The PDK used here is ASAP7 with modified .lib files: the timing, capacitance and power values were changed, while the .lef, .gds and wire RC files are unchanged. All results below are for the modified .lib, and differ from what the original PDK gives.

--- src/rtl/add_out_pkg.sv ---
// Shared types, defaults and the one-bit full adder for the bit-serial add_out_driver.
package add_out_pkg;

   localparam int ADD_OUT_WIDTH = 4;
   localparam int ADD_OUT_HOLD  = 2;

   localparam logic [1:0] ST_IDLE  = 2'd0;
   localparam logic [1:0] ST_ADD   = 2'd1;
   localparam logic [1:0] ST_DRIVE = 2'd2;

   typedef enum logic [1:0] {
      IDLE  = ST_IDLE,
      ADD   = ST_ADD,
      DRIVE = ST_DRIVE
   } add_out_state_t;

   // Returns {carry_out, sum_bit}.
   function automatic logic [1:0] full_add(input logic x, input logic y, input logic ci);
      return {(x & y) | (x & ci) | (y & ci), x ^ y ^ ci};
   endfunction

endpackage

--- src/rtl/add_out_serial_core.sv ---
// Bit-serial adder datapath: operand shift registers, carry, bit counter and full adder.
// done/sum_bits/carry present the final result combinationally during the last bit-cycle.
module add_out_serial_core
   import add_out_pkg::*;
#(
   parameter int WIDTH = ADD_OUT_WIDTH
) (
   input  logic             clock,
   input  logic             reset,
   input  logic             start,
   input  logic [WIDTH-1:0] a,
   input  logic [WIDTH-1:0] b,
   input  logic             cin,
   output logic             done,
   output logic [WIDTH-1:0] sum_bits,
   output logic             carry
);

   localparam int CW = (WIDTH > 1) ? $clog2(WIDTH) : 1;

   logic [WIDTH-1:0] a_q, a_d, b_q, b_d, s_q, s_d, s_shift;
   logic [CW-1:0]    cnt_q, cnt_d;
   logic             c_q, c_d, busy_q, busy_d;
   logic             fa_s, fa_c;

   assign {fa_c, fa_s} = full_add(a_q[0], b_q[0], c_q);

   // New bit enters at the MSB so that bit 0 lands at the LSB after WIDTH shifts.
   generate
      if (WIDTH == 1) begin : g_w1
         assign s_shift = fa_s;
      end else begin : g_wn
         assign s_shift = {fa_s, s_q[WIDTH-1:1]};
      end
   endgenerate

   assign sum_bits = s_shift;
   assign carry    = fa_c;

   always_comb begin
      a_d    = a_q;
      b_d    = b_q;
      s_d    = s_q;
      c_d    = c_q;
      cnt_d  = cnt_q;
      busy_d = busy_q;
      done   = 1'b0;
      if (start) begin
         a_d    = a;
         b_d    = b;
         c_d    = cin;
         s_d    = '0;
         cnt_d  = '0;
         busy_d = 1'b1;
      end else if (busy_q) begin
         a_d   = a_q >> 1;
         b_d   = b_q >> 1;
         c_d   = fa_c;
         s_d   = s_shift;
         cnt_d = cnt_q + CW'(1);
         if (cnt_q == CW'(WIDTH - 1)) begin
            done   = 1'b1;
            busy_d = 1'b0;
         end
      end
   end

   always_ff @(posedge clock) begin
      if (reset) begin
         a_q    <= '0;
         b_q    <= '0;
         s_q    <= '0;
         c_q    <= 1'b0;
         cnt_q  <= '0;
         busy_q <= 1'b0;
      end else begin
         a_q    <= a_d;
         b_q    <= b_d;
         s_q    <= s_d;
         c_q    <= c_d;
         cnt_q  <= cnt_d;
         busy_q <= busy_d;
      end
   end

endmodule

--- src/rtl/add_out_driver.sv ---
// Bit-serial adder driving the out_intf cout/sum bus for HOLD_CYCLES per result.
// Define ADD_OUT_DRIVER_TRISTATE_EN to float sum/cout whenever out_valid is low.
module add_out_driver
   import add_out_pkg::*;
#(
   parameter int WIDTH       = ADD_OUT_WIDTH,
   parameter int HOLD_CYCLES = ADD_OUT_HOLD
) (
   input  logic             clock,
   input  logic             reset,
   input  logic             in_valid,
   output logic             in_ready,
   input  logic [WIDTH-1:0] a,
   input  logic [WIDTH-1:0] b,
   input  logic             cin,
   output logic             cout,
   output logic [WIDTH-1:0] sum,
   output logic             out_valid
);

   localparam int HW = $clog2(HOLD_CYCLES + 1);

   add_out_state_t   state_q, state_d;
   logic [WIDTH-1:0] sum_q, sum_d, core_sum;
   logic             cout_q, cout_d, out_valid_q, out_valid_d;
   logic [HW-1:0]    hold_q, hold_d;
   logic             start, core_done, core_carry;

   assign in_ready = (state_q == IDLE) && !reset;
   assign start    = in_valid && in_ready;

   add_out_serial_core #(.WIDTH(WIDTH)) u_core (
      .clock    (clock),
      .reset    (reset),
      .start    (start),
      .a        (a),
      .b        (b),
      .cin      (cin),
      .done     (core_done),
      .sum_bits (core_sum),
      .carry    (core_carry)
   );

   always_comb begin
      state_d     = state_q;
      sum_d       = sum_q;
      cout_d      = cout_q;
      out_valid_d = out_valid_q;
      hold_d      = hold_q;
      case (state_q)
         IDLE: begin
            if (start) state_d = ADD;
         end
         ADD: begin
            if (core_done) begin
               sum_d       = core_sum;
               cout_d      = core_carry;
               hold_d      = HW'(HOLD_CYCLES);
               out_valid_d = 1'b1;
               state_d     = DRIVE;
            end
         end
         DRIVE: begin
            hold_d = hold_q - HW'(1);
            if (hold_q == HW'(1)) begin
               out_valid_d = 1'b0;
               state_d     = IDLE;
            end
         end
         default: state_d = IDLE;
      endcase
   end

   always_ff @(posedge clock) begin
      if (reset) begin
         state_q     <= IDLE;
         sum_q       <= '0;
         cout_q      <= 1'b0;
         out_valid_q <= 1'b0;
         hold_q      <= '0;
      end else begin
         state_q     <= state_d;
         sum_q       <= sum_d;
         cout_q      <= cout_d;
         out_valid_q <= out_valid_d;
         hold_q      <= hold_d;
      end
   end

   assign out_valid = out_valid_q;

`ifdef ADD_OUT_DRIVER_TRISTATE_EN
   // Shared bus: only drive while presenting a result, and never during reset.
   assign sum  = (out_valid_q && !reset) ? sum_q : {WIDTH{1'bz}};
   assign cout = (out_valid_q && !reset) ? cout_q : 1'bz;
`else
   assign sum  = sum_q;
   assign cout = cout_q;
`endif

endmodule
--- config.mk ---
export PLATFORM = asap7
export DESIGN_NAME = add_out_driver
export DESIGN_NICKNAME = d
export VERILOG_FILES = /design/src/rtl/add_out_pkg.sv /design/src/rtl/add_out_serial_core.sv /design/src/rtl/add_out_driver.sv
export SDC_FILE = /design/constraint.sdc
export NUM_CORES = 1
export LEC_CHECK = 0
export ABC_AREA = 1
export ABC_CLOCK_PERIOD_IN_PS = 320
export BUFFER_PORTS_ARGS = -buffer_cell BUFx4_ASAP7_75t_R
export CORE_AREA = 1 1 8.5 8.7
export CORNER = WC
export CTS_BUF_LIST = BUFx4_ASAP7_75t_R BUFx8_ASAP7_75t_R
export DETAILED_ROUTE_END_ITERATION = 8
export DIE_AREA = 0 0 9.5 9.7
export PLACE_DENSITY_LB_ADDON = 0.1
export SYNTH_ARGS = -nofsm -noshare
export SYNTH_HDL_FRONTEND = slang
export SYNTH_SLANG_ARGS = --single-unit
export WC_NLDM_LIB_FILES = /design/modified/asap7sc7p5t_AO_RVT_SS_nldm_211120.lib /design/modified/asap7sc7p5t_INVBUF_RVT_SS_nldm_220122.lib /design/modified/asap7sc7p5t_OA_RVT_SS_nldm_211120.lib /design/modified/asap7sc7p5t_SIMPLE_RVT_SS_nldm_211120.lib /design/modified/asap7sc7p5t_SEQ_RVT_SS_nldm_220123.lib
--- constraint.sdc ---
# times in ps, capacitances in fF
create_clock -name clock -period 320 [get_ports clock]
set_clock_uncertainty 15 [all_clocks]
set_input_delay 32 -clock clock [delete_from_list [all_inputs] [get_ports clock]]
set_output_delay 32 -clock clock [all_outputs]
set_load 0.5 [all_outputs]
--- asap7_excerpts/config.mk ---
# From asap7/config.mk (excerpt)
# The design's config.mk overrides what is set with ?=.
export DONT_USE_CELLS          = *x1p*_ASAP7* *xp*_ASAP7*
export DONT_USE_CELLS          += SDF* ICG*
export PLACE_DENSITY ?= 0.60
export MIN_ROUTING_LAYER       ?= M2
export MIN_CLK_ROUTING_LAYER   ?= M4
export MAX_ROUTING_LAYER       ?= M7
--- asap7_excerpts/tech.lef ---
# From asap7/lef/asap7_tech_1x_201209.lef (excerpt)
LAYER M1
  TYPE ROUTING ;
  DIRECTION VERTICAL ;
  PITCH 0.036 ;
  WIDTH 0.018 ;
END M1
LAYER M2
  TYPE ROUTING ;
  DIRECTION HORIZONTAL ;
  WIDTH 0.018 ;
  PITCH 0.045 0.036 ;
END M2
LAYER M3
  TYPE ROUTING ;
  DIRECTION VERTICAL ;
  PITCH 0.036 ;
  WIDTH 0.018 ;
END M3
LAYER M4
  TYPE ROUTING ;
  DIRECTION HORIZONTAL ;
  PITCH 0.048 ;
  WIDTH 0.024 ;
END M4
LAYER M5
  TYPE ROUTING ;
  DIRECTION VERTICAL ;
  PITCH 0.048 ;
  WIDTH 0.024 ;
END M5
LAYER M6
  TYPE ROUTING ;
  DIRECTION HORIZONTAL ;
  PITCH 0.064 ;
  WIDTH 0.032 ;
END M6
LAYER M7
  TYPE ROUTING ;
  DIRECTION VERTICAL ;
  PITCH 0.064 ;
  WIDTH 0.032 ;
  TYPE ROUTING ;
  DIRECTION VERTICAL ;
END M7
# From asap7/lef/asap7sc7p5t_28_R_1x_220121a.lef (excerpt)
SITE asap7sc7p5t
  CLASS CORE ;
  SIZE 0.054 BY 0.270 ;
END asap7sc7p5t
--- asap7_excerpts/setRC.tcl ---
# From asap7/setRC.tcl (excerpt)
# Resistance in kohm and capacitance in fF, per um of wire. Final timing uses extracted values instead.
set_layer_rc -layer M2 -resistance 4.62311E-02 -capacitance 1.84542E-01
set_layer_rc -layer M3 -resistance 3.63251E-02 -capacitance 1.53955E-01
set_layer_rc -layer M4 -resistance 2.03083E-02 -capacitance 1.89434E-01
set_layer_rc -layer M5 -resistance 1.93005E-02 -capacitance 1.71593E-01
set_layer_rc -layer M6 -resistance 1.18619E-02 -capacitance 1.76146E-01
set_layer_rc -layer M7 -resistance 1.25311E-02 -capacitance 1.47030E-01
set_wire_rc -signal -resistance 3.23151E-02 -capacitance 1.73323E-01
set_wire_rc -clock -resistance 5.13971E-02 -capacitance 1.44549E-01
--- asap7_excerpts/modified/cells.lib ---
/* Modified .lib (not the original ASAP7 values) */
/* An excerpt, not the whole library; the values are the modified ones that the flow read. Cells:
   for some kinds of gate, the type with the most instances after synthesis (run 1). It also covers
   part of the worst setup path after layout (run 1). Delay tables are given for some arcs of that
   path, cut to the rows and columns near its slews and loads. Further tables are examples, with
   their first few index points only. All files have the units and conditions of the first. Other
   cells, attributes and tables are omitted. */
/* /design/modified/asap7sc7p5t_AO_RVT_SS_nldm_211120.lib (modified) */
library (asap7sc7p5t_AO_RVT_SS_nldm_211120) {
  delay_model : table_lookup;
  capacitive_load_unit (1,ff);
  leakage_power_unit : "1pW";
  time_unit : "1ps";
  voltage_unit : "1V";
  nom_voltage : 0.63;
  lu_table_template (delay_template_7x7_x1) {
    variable_1 : input_net_transition;
    variable_2 : total_output_net_capacitance;
  }
  cell (AOI21x1_ASAP7_75t_R) {
    area : 0.11664;
    leakage_power () {
      value : 1410.84;
    }
    pin (Y) {
      direction : output;
      function : "(!A1 * !B) + (!A2 * !B)";
      max_capacitance : 23.04;
      timing () {
        related_pin : "A1";
        timing_sense : negative_unate;
        timing_type : combinational;
        cell_rise (delay_template_7x7_x1) {
          index_1 ("5, 10, 20");
          index_2 ("0.36, 0.72");
          values ( \
            "12.2854, 14.7928", \
            "13.4981, 16.0237", \
            "15.7931, 18.442" \
          );
        }
      }
    }
    pin (A1) {
      direction : input;
      capacitance : 1.03974;
    }
    pin (A2) {
      direction : input;
      capacitance : 0.894206;
    }
    pin (B) {
      direction : input;
      capacitance : 1.07701;
    }
  }
}
/* /design/modified/asap7sc7p5t_INVBUF_RVT_SS_nldm_220122.lib (modified) */
library (asap7sc7p5t_INVBUF_RVT_SS_nldm_211120) {
  lu_table_template (delay_template_7x7_x1) {
    variable_1 : input_net_transition;
    variable_2 : total_output_net_capacitance;
  }
  cell (BUFx12f_ASAP7_75t_R) {
    area : 0.26244;
    leakage_power () {
      value : 13125.9;
    }
    pin (Y) {
      direction : output;
      function : "A";
      max_capacitance : 368.64;
      timing () {
        related_pin : "A";
        timing_sense : positive_unate;
        timing_type : combinational;
        cell_rise (delay_template_7x7_x1) {
          index_1 ("5, 10");
          index_2 ("5.76, 11.52");
          values ( \
            "13.1784, 15.6591", \
            "14.3772, 16.8585" \
          );
        }
      }
    }
    pin (A) {
      direction : input;
      capacitance : 1.89294;
    }
  }
  cell (INVx1_ASAP7_75t_R) {
    area : 0.04374;
    leakage_power () {
      value : 898.091;
    }
    pin (Y) {
      direction : output;
      function : "!A";
      max_capacitance : 46.08;
      timing () {
        related_pin : "A";
        timing_sense : negative_unate;
        timing_type : combinational;
        cell_rise (delay_template_7x7_x1) {
          index_1 ("5, 10");
          index_2 ("0.72, 1.44");
          values ( \
            "9.93603, 14.6233", \
            "11.7055, 16.4251" \
          );
        }
      }
    }
    pin (A) {
      direction : input;
      capacitance : 0.601917;
    }
  }
}
/* /design/modified/asap7sc7p5t_OA_RVT_SS_nldm_211120.lib (modified) */
library (asap7sc7p5t_OA_RVT_SS_nldm_211120) {
  lu_table_template (delay_template_7x7_x1) {
    variable_1 : input_net_transition;
    variable_2 : total_output_net_capacitance;
  }
  power_lut_template (power_template_7x7_x1) {
    variable_1 : input_transition_time;
    variable_2 : total_output_net_capacitance;
  }
  cell (OA21x2_ASAP7_75t_R) {
    area : 0.10206;
    leakage_power () {
      value : 1771.93;
    }
    pin (Y) {
      direction : output;
      function : "(A1 * B) + (A2 * B)";
      max_capacitance : 92.16;
      timing () {
        related_pin : "A1";
        timing_sense : positive_unate;
        timing_type : combinational;
        cell_rise (delay_template_7x7_x1) {
          index_1 ("5, 10, 20");
          index_2 ("1.44, 2.88");
          values ( \
            "18.7223, 22.3197", \
            "19.6716, 23.2739", \
            "21.812, 25.3972" \
          );
        }
      }
      internal_power () {
        related_pin : "B";
        when : "(!A1 * A2)";
        rise_power (power_template_7x7_x1) {
          index_1 ("5, 10");
          index_2 ("1.44, 2.88, 5.76");
          values ( \
            "0.224376, 0.234233, 0.243416", \
            "0.221237, 0.230746, 0.240088" \
          );
        }
      }
    }
    pin (A1) {
      direction : input;
      capacitance : 0.487355;
    }
    pin (A2) {
      direction : input;
      capacitance : 0.515778;
    }
    pin (B) {
      direction : input;
      capacitance : 0.505028;
    }
  }
}
/* /design/modified/asap7sc7p5t_SIMPLE_RVT_SS_nldm_211120.lib (modified) */
library (asap7sc7p5t_SIMPLE_RVT_SS_nldm_211120) {
  lu_table_template (delay_template_7x7_x1) {
    variable_1 : input_net_transition;
    variable_2 : total_output_net_capacitance;
  }
  power_lut_template (power_template_7x7_x1) {
    variable_1 : input_transition_time;
    variable_2 : total_output_net_capacitance;
  }
  cell (AND2x2_ASAP7_75t_R) {
    area : 0.08748;
    leakage_power () {
      value : 2642.4;
    }
    pin (Y) {
      direction : output;
      function : "(A * B)";
      max_capacitance : 92.16;
      timing () {
        related_pin : "B";
        timing_sense : positive_unate;
        timing_type : combinational;
        cell_rise (delay_template_7x7_x1) {
          index_1 ("80, 160");
          index_2 ("1.44, 2.88, 5.76");
          values ( \
            "44.4991, 49.8443, 59.2143", \
            "56.1533, 61.7145, 70.9256" \
          );
        }
      }
    }
    pin (A) {
      direction : input;
      capacitance : 0.536995;
    }
    pin (B) {
      direction : input;
      capacitance : 0.588466;
    }
  }
  cell (FAx1_ASAP7_75t_R) {
    area : 0.20412;
    leakage_power () {
      value : 2557.92;
    }
    pin (CON) {
      direction : output;
      function : "(!A * !B) + (!A * !CI) + (!B * !CI)";
      max_capacitance : 46.08;
      timing () {
        related_pin : "A";
        timing_sense : negative_unate;
        timing_type : combinational;
        cell_rise (delay_template_7x7_x1) {
          index_1 ("5, 10");
          index_2 ("0.72, 1.44, 2.88");
          values ( \
            "18.8657, 24.901, 36.8702", \
            "19.9677, 26.0215, 38.0193" \
          );
        }
      }
    }
    pin (SN) {
      direction : output;
      function : "(A * B * !CI) + (A * !B * CI) + (!A * B * CI) + (!A * !B * !CI)";
      max_capacitance : 46.08;
    }
    pin (A) {
      direction : input;
      capacitance : 1.59735;
    }
    pin (B) {
      direction : input;
      capacitance : 1.74778;
    }
    pin (CI) {
      direction : input;
      capacitance : 1.32629;
    }
  }
  cell (NAND2x2_ASAP7_75t_R) {
    area : 0.1458;
    leakage_power () {
      value : 1713.42;
    }
    pin (Y) {
      direction : output;
      function : "(!A) + (!B)";
      max_capacitance : 92.16;
      timing () {
        related_pin : "B";
        timing_sense : negative_unate;
        timing_type : combinational;
        cell_fall (delay_template_7x7_x1) {
          index_1 ("40, 80, 160");
          index_2 ("1.44, 2.88, 5.76");
          values ( \
            "11.2086, 14.4028, 19.3684", \
            "14.3562, 18.7727, 25.5658", \
            "18.0468, 24.1173, 33.6337" \
          );
        }
      }
    }
    pin (A) {
      direction : input;
      capacitance : 1.95243;
    }
    pin (B) {
      direction : input;
      capacitance : 2.08294;
    }
  }
  cell (NOR2x1_ASAP7_75t_R) {
    area : 0.08748;
    leakage_power () {
      value : 1907.07;
    }
    pin (Y) {
      direction : output;
      function : "(!A * !B)";
      max_capacitance : 46.08;
      internal_power () {
        related_pin : "B";
        rise_power (power_template_7x7_x1) {
          index_1 ("5, 10, 20");
          index_2 ("0.72, 1.44");
          values ( \
            "0.254269, 0.25797", \
            "0.247452, 0.251891", \
            "0.241952, 0.245563" \
          );
        }
      }
    }
    pin (A) {
      direction : input;
      capacitance : 0.893195;
    }
    pin (B) {
      direction : input;
      capacitance : 0.907871;
    }
  }
  cell (NOR3x2_ASAP7_75t_R) {
    area : 0.2916;
    pin (Y) {
      direction : output;
      function : "(!A * !B * !C)";
      max_capacitance : 92.16;
      timing () {
        related_pin : "A";
        timing_sense : negative_unate;
        timing_type : combinational;
        cell_rise (delay_template_7x7_x1) {
          index_1 ("10, 20, 40");
          index_2 ("11.52, 23.04");
          values ( \
            "28.3801, 50.1986", \
            "30.0856, 51.8753", \
            "33.2657, 55.078" \
          );
        }
      }
    }
    pin (A) {
      direction : input;
      capacitance : 2.37827;
    }
    pin (B) {
      direction : input;
      capacitance : 2.31495;
    }
    pin (C) {
      direction : input;
      capacitance : 2.1282;
    }
  }
  cell (XNOR2x2_ASAP7_75t_R) {
    area : 0.16038;
    leakage_power () {
      value : 3509.56;
    }
    pin (Y) {
      direction : output;
      function : "(A * B) + (!A * !B)";
      max_capacitance : 92.16;
      timing () {
        related_pin : "A";
        timing_sense : positive_unate;
        timing_type : combinational;
        when : "B";
        cell_rise (delay_template_7x7_x1) {
          index_1 ("5, 10");
          index_2 ("1.44, 2.88");
          values ( \
            "28.3588, 33.5924", \
            "29.5357, 34.7712" \
          );
        }
      }
    }
    pin (A) {
      direction : input;
      capacitance : 1.0285;
    }
    pin (B) {
      direction : input;
      capacitance : 0.979022;
    }
  }
}
/* /design/modified/asap7sc7p5t_SEQ_RVT_SS_nldm_220123.lib (modified) */
library (asap7sc7p5t_SEQ_RVT_SS_nldm_220123) {
  lu_table_template (delay_template_7x7) {
    variable_1 : input_net_transition;
    variable_2 : total_output_net_capacitance;
  }
  power_lut_template (passive_power_template_7x1) {
    variable_1 : input_transition_time;
  }
  cell (DFFHQNx1_ASAP7_75t_R) {
    area : 0.2916;
    leakage_power () {
      value : 4250.12;
    }
    pin (QN) {
      direction : output;
      function : "IQN";
      max_capacitance : 46.08;
      timing () {
        related_pin : "CLK";
        timing_sense : non_unate;
        timing_type : rising_edge;
        cell_rise (delay_template_7x7) {
          index_1 ("10, 20, 40");
          index_2 ("1.44, 2.88");
          values ( \
            "86.1702, 99.94", \
            "90.213, 103.978", \
            "97.691, 111.455" \
          );
        }
      }
    }
    pin (CLK) {
      direction : input;
      capacitance : 0.504701;
      internal_power () {
        when : "(!D * !QN)";
        fall_power (passive_power_template_7x1) {
          index_1 ("5, 10, 20");
          values ( \
            "0.640849, 0.637863, 0.632045" \
          );
        }
      }
    }
    pin (D) {
      direction : input;
      capacitance : 0.59294;
    }
    ff (IQN,IQNN) {
      clocked_on : "CLK";
      next_state : "!D";
    }
  }
}
(results with the modified .lib)
### Cells and area after synthesis (run 1), for the excerpt's cell types

Instances and area:

| cell type | count | area (um2) |
|---|---|---|
| NOR2x1 | 56 | 4.899 |
| DFFHQNx1 | 25 | 7.290 |
| INVx1 | 18 | 0.787 |
| OA21x2 | 17 | 1.735 |
| NAND2x2 | 5 | 0.729 |
| AND2x2 | 3 | 0.262 |
| BUFx12f | 2 | 0.525 |
| NOR3x2 | 1 | 0.292 |
| FAx1 | 1 | 0.204 |
| XNOR2x2 | 1 | 0.160 |
| AOI21x1 | 1 | 0.117 |
| types not in the excerpt (11) | 34 | 4.359 |
| all cells | 164 | 21.360 |

### Worst setup path after layout (run 1), arc by arc

Extracted parasitics: loads include the wires, and delays are computed at the effective capacitance, not at the whole load.

| launch | value |
|---|---|
| kind | reg-to-reg |
| clock arrival at the launching flip-flop | 48.1 ps |

Arcs:

| cell type | pins | edges | wire delay to the input (ps) | slew at the input (ps) | output load (fF) | cell delay (ps) |
|---|---|---|---|---|---|---|
| DFFHQNx1 | CLK->QN | rise->rise | 0.0 | 27.7 | 2.70 | 105.0 |
| NAND2x2 | B->Y | rise->fall | 0.2 | 62.5 | 4.39 | 19.9 |
| NOR3x2 | A->Y | fall->rise | 0.3 | 24.0 | 21.39 | 47.0 |
| AND2x2 | B->Y | rise->rise | 5.6 | 103.8 | 0.51 | 44.5 |
| OA21x2 | A1->Y | rise->rise | 0.0 | 14.3 | 0.63 | 18.6 |

| end of the path | value |
|---|---|
| data arrival time | 289.2 ps |
| data required time | 336.3 ps |
| slack | 47.1 ps |

(results with the modified .lib)
==> impl_results.md, run 1 <==
* Worst skew pair latency at 48 ps
* Setup crit end kind: flop
* CP startpoint: state_q[1]$_SDFFE_PP0P_
* Crit Reg-Reg Startpoint: state_q[1]$_SDFFE_PP0P_
* Syn avg cell area at 0.130 µm²
* RSZ-0062 raised after global routing: no
* Comb pwr share at 0.179
* Crit. path cell count at 4
* First-pass GRT wire length at 519 µm
* Core area at 56.3 µm²
* Max Cap Viol at 0
* Pint at 0.143 mW
* Flop pwr share at 0.598
* Cell count after synthesis at 164
* Num ports at 19
* Drt total wl at 301 µm
* Status: complete, no violations
* Post-CTS Setup Inserts at 0
* Sw frac at 0.230
* Via count at 1,227
* ANT nets after route at 0
* Final Cell Area at 25.3 µm²
* Clk pwr share at 0.223
* Worst Hold Launch: reset
* Hold slack at 2.32 ps
* Clock Sinks at 25
* Net count, final at 206
* Fillers at 308
* Number of distinct library cells after synthesis at 22
* Pwr/cell area at 7350 mW/mm²
* Port Buffer Count at 18
* DP HPWL at 230 µm
* Hold Crit Depth at 3
* Place WS at 43.5 ps
* CP Launch Type: flop
* Delay of the slowest critical-path stage at 105 ps
* Yosys warning total at 1
* Slew HR at 0.676
* Clock transition at path regs at 28 ps
* Synthesized area at 21.4 µm²
* Final min period at 273 ps
* Crit share post-route at 0.853
* Synth Net Count at 177
* Chip width at 9.50 µm
* Pin count of the biggest net entering global routing at 21
* Max Freq at 3660 MHz
* Family with the most delay on the worst path: simple AND/OR/NAND/NOR gates
* Vias in the first global route at 1,249
* Core Rows at 28
* Post-DP Area at 24.3 µm²
* Clk root buf: BUFx4
* CP required at 336 ps
* Worst EP arrival at 289 ps
* Internal reg-to-reg setup slack at 47 ps
* VDD IR max at 1960 µV
* NetSw at 0.0427 mW
* Synth Register Bits at 25
* Critical-path top delay cell: DFFHQNx1
* Worst min path class: in -> reg
* Final setup violation count at 0
* All-layer global routing usage at 0.0434
* Drt wl/cell at 1.21 µm
* Die height at 9.70 µm
* Ratio of cells with drive above 1 in the final layout at 0.396
* Kind of critical path: reg -> reg
* FFs w/ async S/R, synth at 0
* Reg-to-reg critical path endpoint: u_core.a_q[3]$_SDFFE_PP0P_
* GP Congestion at 0.499
* Synth Flop Type: DFFHQNx1
* Worst-case clock buffer depth at 2
* H-tree depth at 1
* Initial DRC Count at 13
* Worst slew pin tran at 104 ps
* CTS tree: done
* Final Hold Viols at 0
* Initial DRT Pass Iterations at 2
* DRC at 0
* Initial Util at 0.379
* Bufs and invs on worst path at 0
* Die Footprint at 92.2 µm²
* CP Cell Sequence: NAND2x2 -> NOR3x2 -> AND2x2 -> OA21x2
* Worst reg2reg path depth at 4
* Final Max Tran Viols at 0
* Pleak at 391 nW
* CP Max Fanout at 20
* Endpoint of the worst hold path: hold_q[0]$_SDFFE_PP0P_
* Setup slack after layout at 47.1 ps
* Post-route setup TNS at 0 ps
* Total grt overflow at 0
* Sequential share of the synthesized area at 0.341
* Vias/cell at 4.95
* ANT cells at 0
* CTS buffer count at 3
* Area Overhead vs Synth at 18.4%
-- how the worst max path moves through the flow --
stage	slack, ps	to
final	47	u_core.a_q[3]$_SDFFE_PP0P_
after global routing	36	u_core.b_q[1]$_SDFFE_PP0P_
after CTS	47	u_core.a_q[3]$_SDFFE_PP0P_
after detailed placement	44	u_core.b_q[3]$_SDFFE_PP0P_
after global placement	48	u_core.a_q[3]$_SDFFE_PP0P_
after floorplan	58	sum[1]$_SDFFE_PP0P_
-- sequential cells by signal, indices dropped and copies added, names as in the netlist --
name,flops
u_core.s_q,3
sum,4
u_core.b_q,4
out_valid,1
u_core.c_q,1
u_core.cnt_q,2
cout,1
state_q,2
u_core.busy_q,1
hold_q,2
u_core.a_q,4
-- through the flow --
stage           util  total power [mW]  std cells
3_3_place_gp   0.431             0.147        236
2_1_floorplan      -             0.143        164
6_report       0.449             0.186        248
3_5_place_dp   0.431             0.147        236
4_1_cts        0.449             0.187        248
5_1_grt        0.449             0.190        248
-- final cells by class --
class,count,area [µm²],area share
Sequential cell,25,7.29,0.288
Clock buffer,4,0.408,0.0161
Multi-Input combinational cell,111,12.0,0.476
Timing Repair Buffer,31,2.92,0.115
Tap cell,56,1.63,0.0646
Inverter,21,1.01,0.0398
-- power groups by stage --
| stage | logic [mW] | registers [mW] | clock network, mW |
|---|---|---|---|
| 6_report | 0.0332 | 0.111 | 0.0414 |
| 3_3_place_gp | 0.0321 | 0.115 | 0 |
| 4_1_cts | 0.0337 | 0.111 | 0.0426 |
| 2_1_floorplan | 0.0284 | 0.115 | 0 |
| 5_1_grt | 0.0348 | 0.111 | 0.0441 |
| 3_5_place_dp | 0.0322 | 0.115 | 0 |
-- cells in the mapped netlist (2+ instances only) --
library cell | number | share of area
NOR2x1 | 56 | 0.23
DFFHQNx1 | 25 | 0.34
INVx1 | 18 | 0.037
OA21x2 | 17 | 0.081
NOR2x2 | 10 | 0.068
NOR3x1 | 9 | 0.068
NAND2x2 | 5 | 0.034
NAND2x1 | 4 | 0.016
AND2x2 | 3 | 0.012
BUFx12f | 2 | 0.025
BUFx2 | 2 | 0.0068
INVx2 | 2 | 0.0055
OAI21x1 | 2 | 0.011
-- metal layers --
metal	vias to the layer above	global-route usage	routed length, µm
M4	13	0.0149	14
M6	0	0	0
M7	-	0	0
M1	546	-	-
M3	24	0.0864	145
M5	0	0.0171	11
M2	644	0.0929	129
-- kinds of logic after synthesis --
family	synth area share
AOI/OAI and AO/OA	0.0976
and+or+nand+nor	0.442
DFF	0.341
adders and majority gates	0.00956
xor gates and xnor gates	0.0150
buffers and inverters	0.0949
-- worst register-to-register path, stage delays in order (launching register included) --
cell and delay (ps):
DFFHQNx1 105, NAND2x2 20, NOR3x2 47, AND2x2 50, OA21x2 19
-- repair_timing --
item                      4_1_cts  5_1_grt
resized for setup               0        0
hold buffers                    8        0
hold endpoints to repair        8        0
-- layout by cell type (no fill, tap or decap), types with 2 or more instances in the layout --
| cell type | synthesis | final |
|---|---|---|
| NOR2x1 | 56 | 56 |
| AND2x2 | 3 | 3 |
| INVx1 | 18 | 18 |
| BUFx3 | 1 | 4 |
| OA21x2 | 17 | 17 |
| NOR3x1 | 9 | 9 |
| NOR2x2 | 10 | 10 |
| BUFx2 | 2 | 8 |
| NAND2x2 | 5 | 5 |
| BUFx4 | 0 | 22 |
| OAI21x1 | 2 | 2 |
| DFFHQNx1 | 25 | 25 |
| NAND2x1 | 4 | 4 |
| INVx2 | 2 | 2 |
(Power assumes the default switching activity.)
==> run 2, diff against run 1 <==
--- a/config.mk
+++ b/config.mk
@@ -8,11 +8,11 @@
 export ABC_AREA = 1
 export ABC_CLOCK_PERIOD_IN_PS = 320
 export BUFFER_PORTS_ARGS = -buffer_cell BUFx4_ASAP7_75t_R
-export CORE_AREA = 1 1 8.5 8.7
+export CORE_AREA = 1 1 10 5.8
 export CORNER = WC
 export CTS_BUF_LIST = BUFx4_ASAP7_75t_R BUFx8_ASAP7_75t_R
 export DETAILED_ROUTE_END_ITERATION = 8
-export DIE_AREA = 0 0 9.5 9.7
+export DIE_AREA = 0 0 11 6.8
 export PLACE_DENSITY_LB_ADDON = 0.1
 export SYNTH_ARGS = -nofsm -noshare
 export SYNTH_HDL_FRONTEND = slang
(results with the modified .lib)
==> run 2 against run 1 <==
  * Sequential power hardly changed
  * Count of clock-buffer cells in the layout did not move
  * Largest power group unchanged
  * Flip-flop and latch count unchanged
  * Via count up 0.65%
  * Power down 0.71%
  * Critical path depth is 4 higher
  * Global-route usage grew 1.3 points
  * Non-clock buffer count up 1
  * Largest cell class unchanged
==> impl_results.md, run 2 (synthesis gave the netlist of run 1 again) <==
* CP endpoint: u_core.a_q[2]$_SDFFE_PP0P_
* Final setup violation count at 0 (unchanged)
* Reg-to-reg critical path endpoint: u_core.a_q[2]$_SDFFE_PP0P_
* Worst reg2reg path depth at 8 (+4)
* CP most frequent cell: BUFx3
* Fillers at 214 (-31%)
* Initial DRC Count at 5 (-8)
* CP Launch Type: flop
* Status: complete, no violations
* GP Congestion at 0.481 (-3.6%)
* Worst min path class: in -> reg
* Clock Sinks at 25 (unchanged)
* Core Rows at 17 (-39%)
* CP startpoint: state_q[0]$_SDFFE_PP0P_
* Kind of critical path: reg -> reg
* Chip width at 11 µm (+16%)
* Core area at 41.1 µm² (-27%)
* Crit Reg-Reg Startpoint: state_q[0]$_SDFFE_PP0P_
* CP Max Fanout at 16 (-20%)
* Ratio of cells with drive above 1 in the final layout at 0.399 (+0.00313)
* ANT nets after route at 0 (unchanged)
* Wl on M2 at 135 µm (+4.7%)
* Pleak at 392 nW (+0.15%)
* Slew HR at 0.728 (+0.0526)
* Area Overhead vs Synth at 15.6%
* RSZ-0062 raised after global routing: no
* Port Buffer Count at 18 (unchanged)
* Max Freq at 3730 MHz (+1.7%)
* CTS buffer count at 3 (unchanged)
* Final Max Tran Viols at 0 (unchanged)
* M4 routed WL at 20 µm (+43%)
* Drt total wl at 291 µm (-3.3%)
* Hold slack at 2.11 ps (-0.215 ps)
* Vias in the first global route at 1,290 (+3.3%)
* DP HPWL at 228 µm (-1.1%)
* Finished Layout Cells at 227 (-8.5%)
* Final Hold Viols at 0 (unchanged)
* Worst slew pin tran at 87.0 ps (-16.8 ps)
* Pin count of the biggest net entering global routing at 17 (-19%)
* Area occupied by registers at 7.29 µm² (unchanged)
* Post-route setup TNS at 0 ps (unchanged)
* Num ports at 19 (unchanged)
* Clk root buf: BUFx4
* CP Cell Sequence: BUFx3 -> NAND2x2 -> NOR3x2 -> BUFx3 -> NOR3x1 -> NOR2x1 -> NOR2x2 -> BUFx2
* Most frequent cells in the layout: NOR2x1 (56), DFFHQNx1 (25), BUFx4 (22)
* Worst-case clock buffer depth at 2 (unchanged)
* Routed wl M3 at 125 µm (-14%)
* First-pass GRT wire length at 524 µm (+0.96%)
* Internal reg-to-reg setup slack at 52 ps (+5 ps)
* Via count at 1,235 (+0.65%)
* All-layer global routing usage at 0.0560 (+0.0126)
* Commonest non-fill, non-tap cell in the layout: NOR2x1
* CP required at 339 ps (+3 ps)
* Clock transition at path regs at 26 ps (about the same)
* Crit share post-route at 0.839 (-0.0142)
* Vias/cell at 5.44 (+10%)
* VDD IR max at 2120 µV (+8.1%)
* Final min period at 268 ps (-4.55 ps)
* Highest routed layer: M5
* Post-CTS Setup Inserts at 0 (unchanged)
* Initial DRT Pass Iterations at 2 (unchanged)
* PnR Total Power at 0.185 mW (-0.71%)
* Bufs and invs on worst path at 3 (+3)
* Pwr/cell area at 7470 mW/mm² (+1.7%)
* ANT cells at 0 (unchanged)
* Setup crit end kind: flop
* Max Cap Viol at 0 (unchanged)
* Total grt overflow at 0 (unchanged)
* Die Footprint at 74.8 µm² (-19%)
* Worst skew pair latency at 48 ps (about the same)
* Worst EP arrival at 287 ps (-2 ps)
* Initial Util at 0.519 (+0.140)
* Multi-input logic area at 12.0 µm² (unchanged)
* Drt wl/cell at 1.28 µm (+5.6%)
* DRC at 0 (unchanged)
* Family with the most delay on the worst path: flip-flops
* Placed insts at 215 (-8.9%)
* CTS resizes at 0 (unchanged)
* Crit. path cell count at 8 (+4)
* Die height at 6.80 µm (-30%)
* H-tree depth at 1 (unchanged)
* CTS tree: done
* Delay of the slowest critical-path stage at 84 ps (-21 ps)
* Critical-path top delay cell: DFFHQNx1
* Net count, final at 207 (+0.49%)
## run 2: cell type report
class / count / area share
Timing Repair Buffer: 32 / 0.119
Sequential cell: 25 / 0.295
Clock buffer: 4 / 0.0165
Inverter: 21 / 0.0408
Tap cell: 34 / 0.0402
Multi-Input combinational cell: 111 / 0.488
## run 2: worst min path at each step
stage	from	endpoint	slack, ps	cells past startpoint
6_report	in_valid	u_core.s_q[2]$_SDFFE_PP0P_	2	4
5_1_grt	in_valid	u_core.s_q[2]$_SDFFE_PP0P_	3	4
2_1_floorplan	reset	u_core.a_q[0]$_SDFFE_PP0P_	22	2
3_5_place_dp	reset	u_core.a_q[2]$_SDFFE_PP0P_	47	2
4_1_cts	in_valid	u_core.s_q[3]$_SDFFE_PP0P_	3	4
3_3_place_gp	reset	u_core.a_q[2]$_SDFFE_PP0P_	47	2
## run 2: worst reg2reg max path: stages (launching register included)
cell      delay [ps]
DFFHQNx1          84
BUFx3             25
NAND2x2           18
NOR3x2            31
BUFx3             34
NOR3x1            12
NOR2x1            14
NOR2x2             7
BUFx2             15
## run 2: layer usage
metal	vias up	GRT usage
M7	-	0
M6	0	0
M5	0	0.0179
M4	11	0.0239
M3	41	0.104
M2	635	0.128
M1	548	-
## run 2: where the power goes
| part | switching (mW) | internal, mW | total (mW) |
|---|---|---|---|
| Clock | 0.0227 | 0.0174 | 0.0401 |
| Combinational | 0.0162 | 0.0166 | 0.0331 |
| Sequential | 0.00243 | 0.109 | 0.111 |
## run 2: what timing repair did
item / CTS / global route
hold buffers: 8 / 0
hold endpoints to repair: 8 / 0
endpoints found under the setup margin: 0 / 0
## run 2: metrics by stage
| stage | utilization | cell area, µm² | setup slack [ps] |
|---|---|---|---|
| 5_1_grt | 0.600 | 24.7 | 39.9 |
| 4_1_cts | 0.600 | 24.7 | 50.5 |
| 3_5_place_dp | 0.576 | 23.7 | 51.4 |
| 6_report | 0.600 | 24.7 | 51.7 |
| 2_1_floorplan | - | 21.4 | 57.9 |
| 3_3_place_gp | 0.576 | 23.7 | 50.2 |
==> run 3, diff against run 2 <==
--- a/config.mk
+++ b/config.mk
@@ -6,7 +6,7 @@
 export NUM_CORES = 1
 export LEC_CHECK = 0
 export ABC_AREA = 1
-export ABC_CLOCK_PERIOD_IN_PS = 320
+export ABC_CLOCK_PERIOD_IN_PS = 240
 export BUFFER_PORTS_ARGS = -buffer_cell BUFx4_ASAP7_75t_R
 export CORE_AREA = 1 1 10 5.8
 export CORNER = WC
==> constraint.sdc (replaced) <==
# times in ps, capacitances in fF
create_clock -name clock -period 240 [get_ports clock]
set_clock_uncertainty 15 [all_clocks]
set_input_delay 24 -clock clock [delete_from_list [all_inputs] [get_ports clock]]
set_output_delay 24 -clock clock [all_outputs]
set_load 0.5 [all_outputs]
(results with the modified .lib)
==> run 3 against run 2 <==
  * The run now ends with hold timing, setup timing unresolved
  * Final cell count increased by 11%
  * Register-to-register slack got worse by 60 ps
  * Die area unchanged
  * Critical path depth decreased by 3
  * Clock power increased by 30%
  * Critical path type unchanged
  * Critical endpoint is now u_core.s_q[3]$_SDFFE_PP0P_
  * Largest power group unchanged
==> impl_results.md, run 3 (synthesis gave the netlist of run 1 again) <==
* Failing checks: hold timing, setup timing
* DRC at 0 (unchanged)
* Clock Sinks at 25 (unchanged)
* Commonest non-fill, non-tap cell in the layout: NOR2x1
* Worst reg2reg path depth at 5 (-3)
* Final min period at 248 ps (-20.0 ps)
* Port Buffer Count at 18 (unchanged)
* Setup slack after layout at -8.37 ps (-60.0 ps)
* Crit Reg-Reg Startpoint: u_core.b_q[0]$_SDFFE_PP0P_
* Core area at 41.1 µm² (unchanged)
* Fillers at 216 (+0.93%)
* Kind of critical path: reg -> reg
* Vias/cell at 5.32 (-2.2%)
* Ratio of cells with drive above 1 in the final layout at 0.493 (+0.0942)
* Endpoint of the worst hold path: u_core.b_q[0]$_SDFFE_PP0P_
* Pwr/cell area at 9220 mW/mm² (+23%)
* CP required at 259 ps (-80 ps)
* Internal reg-to-reg setup slack at -8 ps (-60 ps)
* Place WS at -14.7 ps (-66.1 ps)
* Die Footprint at 74.8 µm² (unchanged)
* Via count at 1,346 (+9.0%)
* Final Cell Area at 27.6 µm² (+12%)
* H-tree depth at 1 (unchanged)
* Worst skew pair latency at 49 ps (about the same)
* Crit share post-route at 1.03 (+0.196)
* VDD IR max at 3620 µV (+71%)
* Status: finished with violations
* Hold Crit Depth at 6 (+2)
* Final Max Tran Viols at 0 (unchanged)
* Finished Layout Cells at 253 (+11%)
* Max Cap Viol at 0 (unchanged)
* Initial Util at 0.519 (unchanged)
* Worst min path class: in -> reg
* M4 routed WL at 20 µm (unchanged)
* Routed wl M3 at 142 µm (+14%)
* Initial DRC Count at 6 (+1)
* Pleak at 477 nW (+22%)
* CTS buffer count at 3 (unchanged)
* Drt wl/cell at 1.26 µm (-1.6%)
* Clk root buf: BUFx4
* All-layer global routing usage at 0.0617 (+0.00570)
* Chip width at 11 µm (unchanged)
* Hold slack at -0.253 ps (-2.36 ps)
* GP Congestion at 0.504 (+4.7%)
* Num ports at 19 (unchanged)
* Area Overhead vs Synth at 29.4%
* Worst Hold Launch: b[0]
* Worst slew pin tran at 84.5 ps (-2.48 ps)
* CP Max Fanout at 2 (-14)
* Core Rows at 17 (unchanged)
* Wl on M2 at 148 µm (+9.6%)
* Die height at 6.80 µm (unchanged)
* Most frequent cells in the layout: NOR2x1 (54), DFFHQNx1 (25), BUFx3 (21)
* Pin count of the biggest net entering global routing at 16 (-1)
* Post-DP Area at 25.7 µm² (+8.3%)
* First-pass GRT wire length at 585 µm (+12%)
* Final Hold Viols at 2 (+2)
* Clock transition at path regs at 30 ps (+4 ps)
* Vias in the first global route at 1,348 (+4.5%)
* Worst EP arrival at 268 ps (-20 ps)
* Reg-to-reg critical path endpoint: u_core.s_q[3]$_SDFFE_PP0P_
* Max Freq at 4030 MHz (+8.0%)
* RSZ-0062 raised after global routing: yes
* Drt total wl at 319 µm (+9.6%)
* CTS tree: done
* Placed insts at 234 (+8.8%)
* Setup crit end kind: flop
* ANT nets after route at 0 (unchanged)
* CP Launch Type: flop
* Worst-case clock buffer depth at 2 (unchanged)
* Slew HR at 0.736 (+0.00776)
* Total grt overflow at 0 (unchanged)
* Final setup violation count at 4 (+4)
* ANT cells at 0 (unchanged)
* Initial DRT Pass Iterations at 3 (+1)
* Net count, final at 233 (+13%)
* DP HPWL at 244 µm (+7.1%)
==> run 3: routing by layer <==
metal  up-vias  part of all wire  track usage
M7           -                 0            0
M6           0                 0            0
M5           0             0.025       0.0172
M4          11             0.063       0.0197
M3          47              0.45        0.118
M2         687              0.46        0.145
M1         601                 -            -
==> run 3: critical path, stage by stage, from the launching register on <==
cell and delay, ps:
DFFHQNx1 92, INVx1 26, FAx1 49, BUFx3 20, OA21x2 22, NOR2x1 9
==> run 3: area by class of cell <==
cell class	instances	area (µm²)	area share
inverters	21	1.06	0.0385
repair buffers	58	5.57	0.201
well taps	34	0.991	0.0359
multi-input cells	111	12.3	0.446
clock inverters	1	0.0875	0.00316
clock buffers	3	0.306	0.0111
flip-flops and latches	25	7.29	0.264
==> run 3: per-stage QoR <==
stage	util	total power, mW	hold WS [ps]	TNS [ps]
finish	0.672	0.255	-0.253	-11.3
global route	0.672	0.260	0.817	-141
CTS	0.663	0.256	0.124	-27.4
detailed placement	0.624	0.203	38.4	-75.4
global placement	0.624	0.202	38.0	-29.0
floorplan	-	0.191	13.9	-359
==> run 3: worst max path at each step <==
stage,to,slack [ps],depth (start not counted),startpoint
finish,u_core.s_q[3]$_SDFFE_PP0P_,-8,5,u_core.b_q[0]$_SDFFE_PP0P_
CTS,u_core.s_q[3]$_SDFFE_PP0P_,-9,5,u_core.c_q$_SDFFE_PP0P_
floorplan,sum[1]$_SDFFE_PP0P_,-21,6,state_q[0]$_SDFFE_PP0P_
global route,u_core.s_q[3]$_SDFFE_PP0P_,-19,5,u_core.c_q$_SDFFE_PP0P_
global placement,u_core.s_q[3]$_SDFFE_PP0P_,-7,5,u_core.c_q$_SDFFE_PP0P_
detailed placement,u_core.s_q[3]$_SDFFE_PP0P_,-15,5,u_core.c_q$_SDFFE_PP0P_
==> run 3: where the power goes <==
group,leakage [nW],switching (mW),internal (mW)
Combinational,382,0.0246,0.0302
Clock,7.54,0.0331,0.0191
Sequential,87.9,0.00246,0.145
==> run 3: timing repair <==
action | 4_1_cts | 5_1_grt
setup endpoints to repair | 12 | 21
gates cloned | 0 | 0
gates resized for setup | 4 | 10
hold buffers | 13 | 0
endpoints found under the hold margin | 8 | 0
setup buffers | 2 | 1
pin swaps | 5 | 16
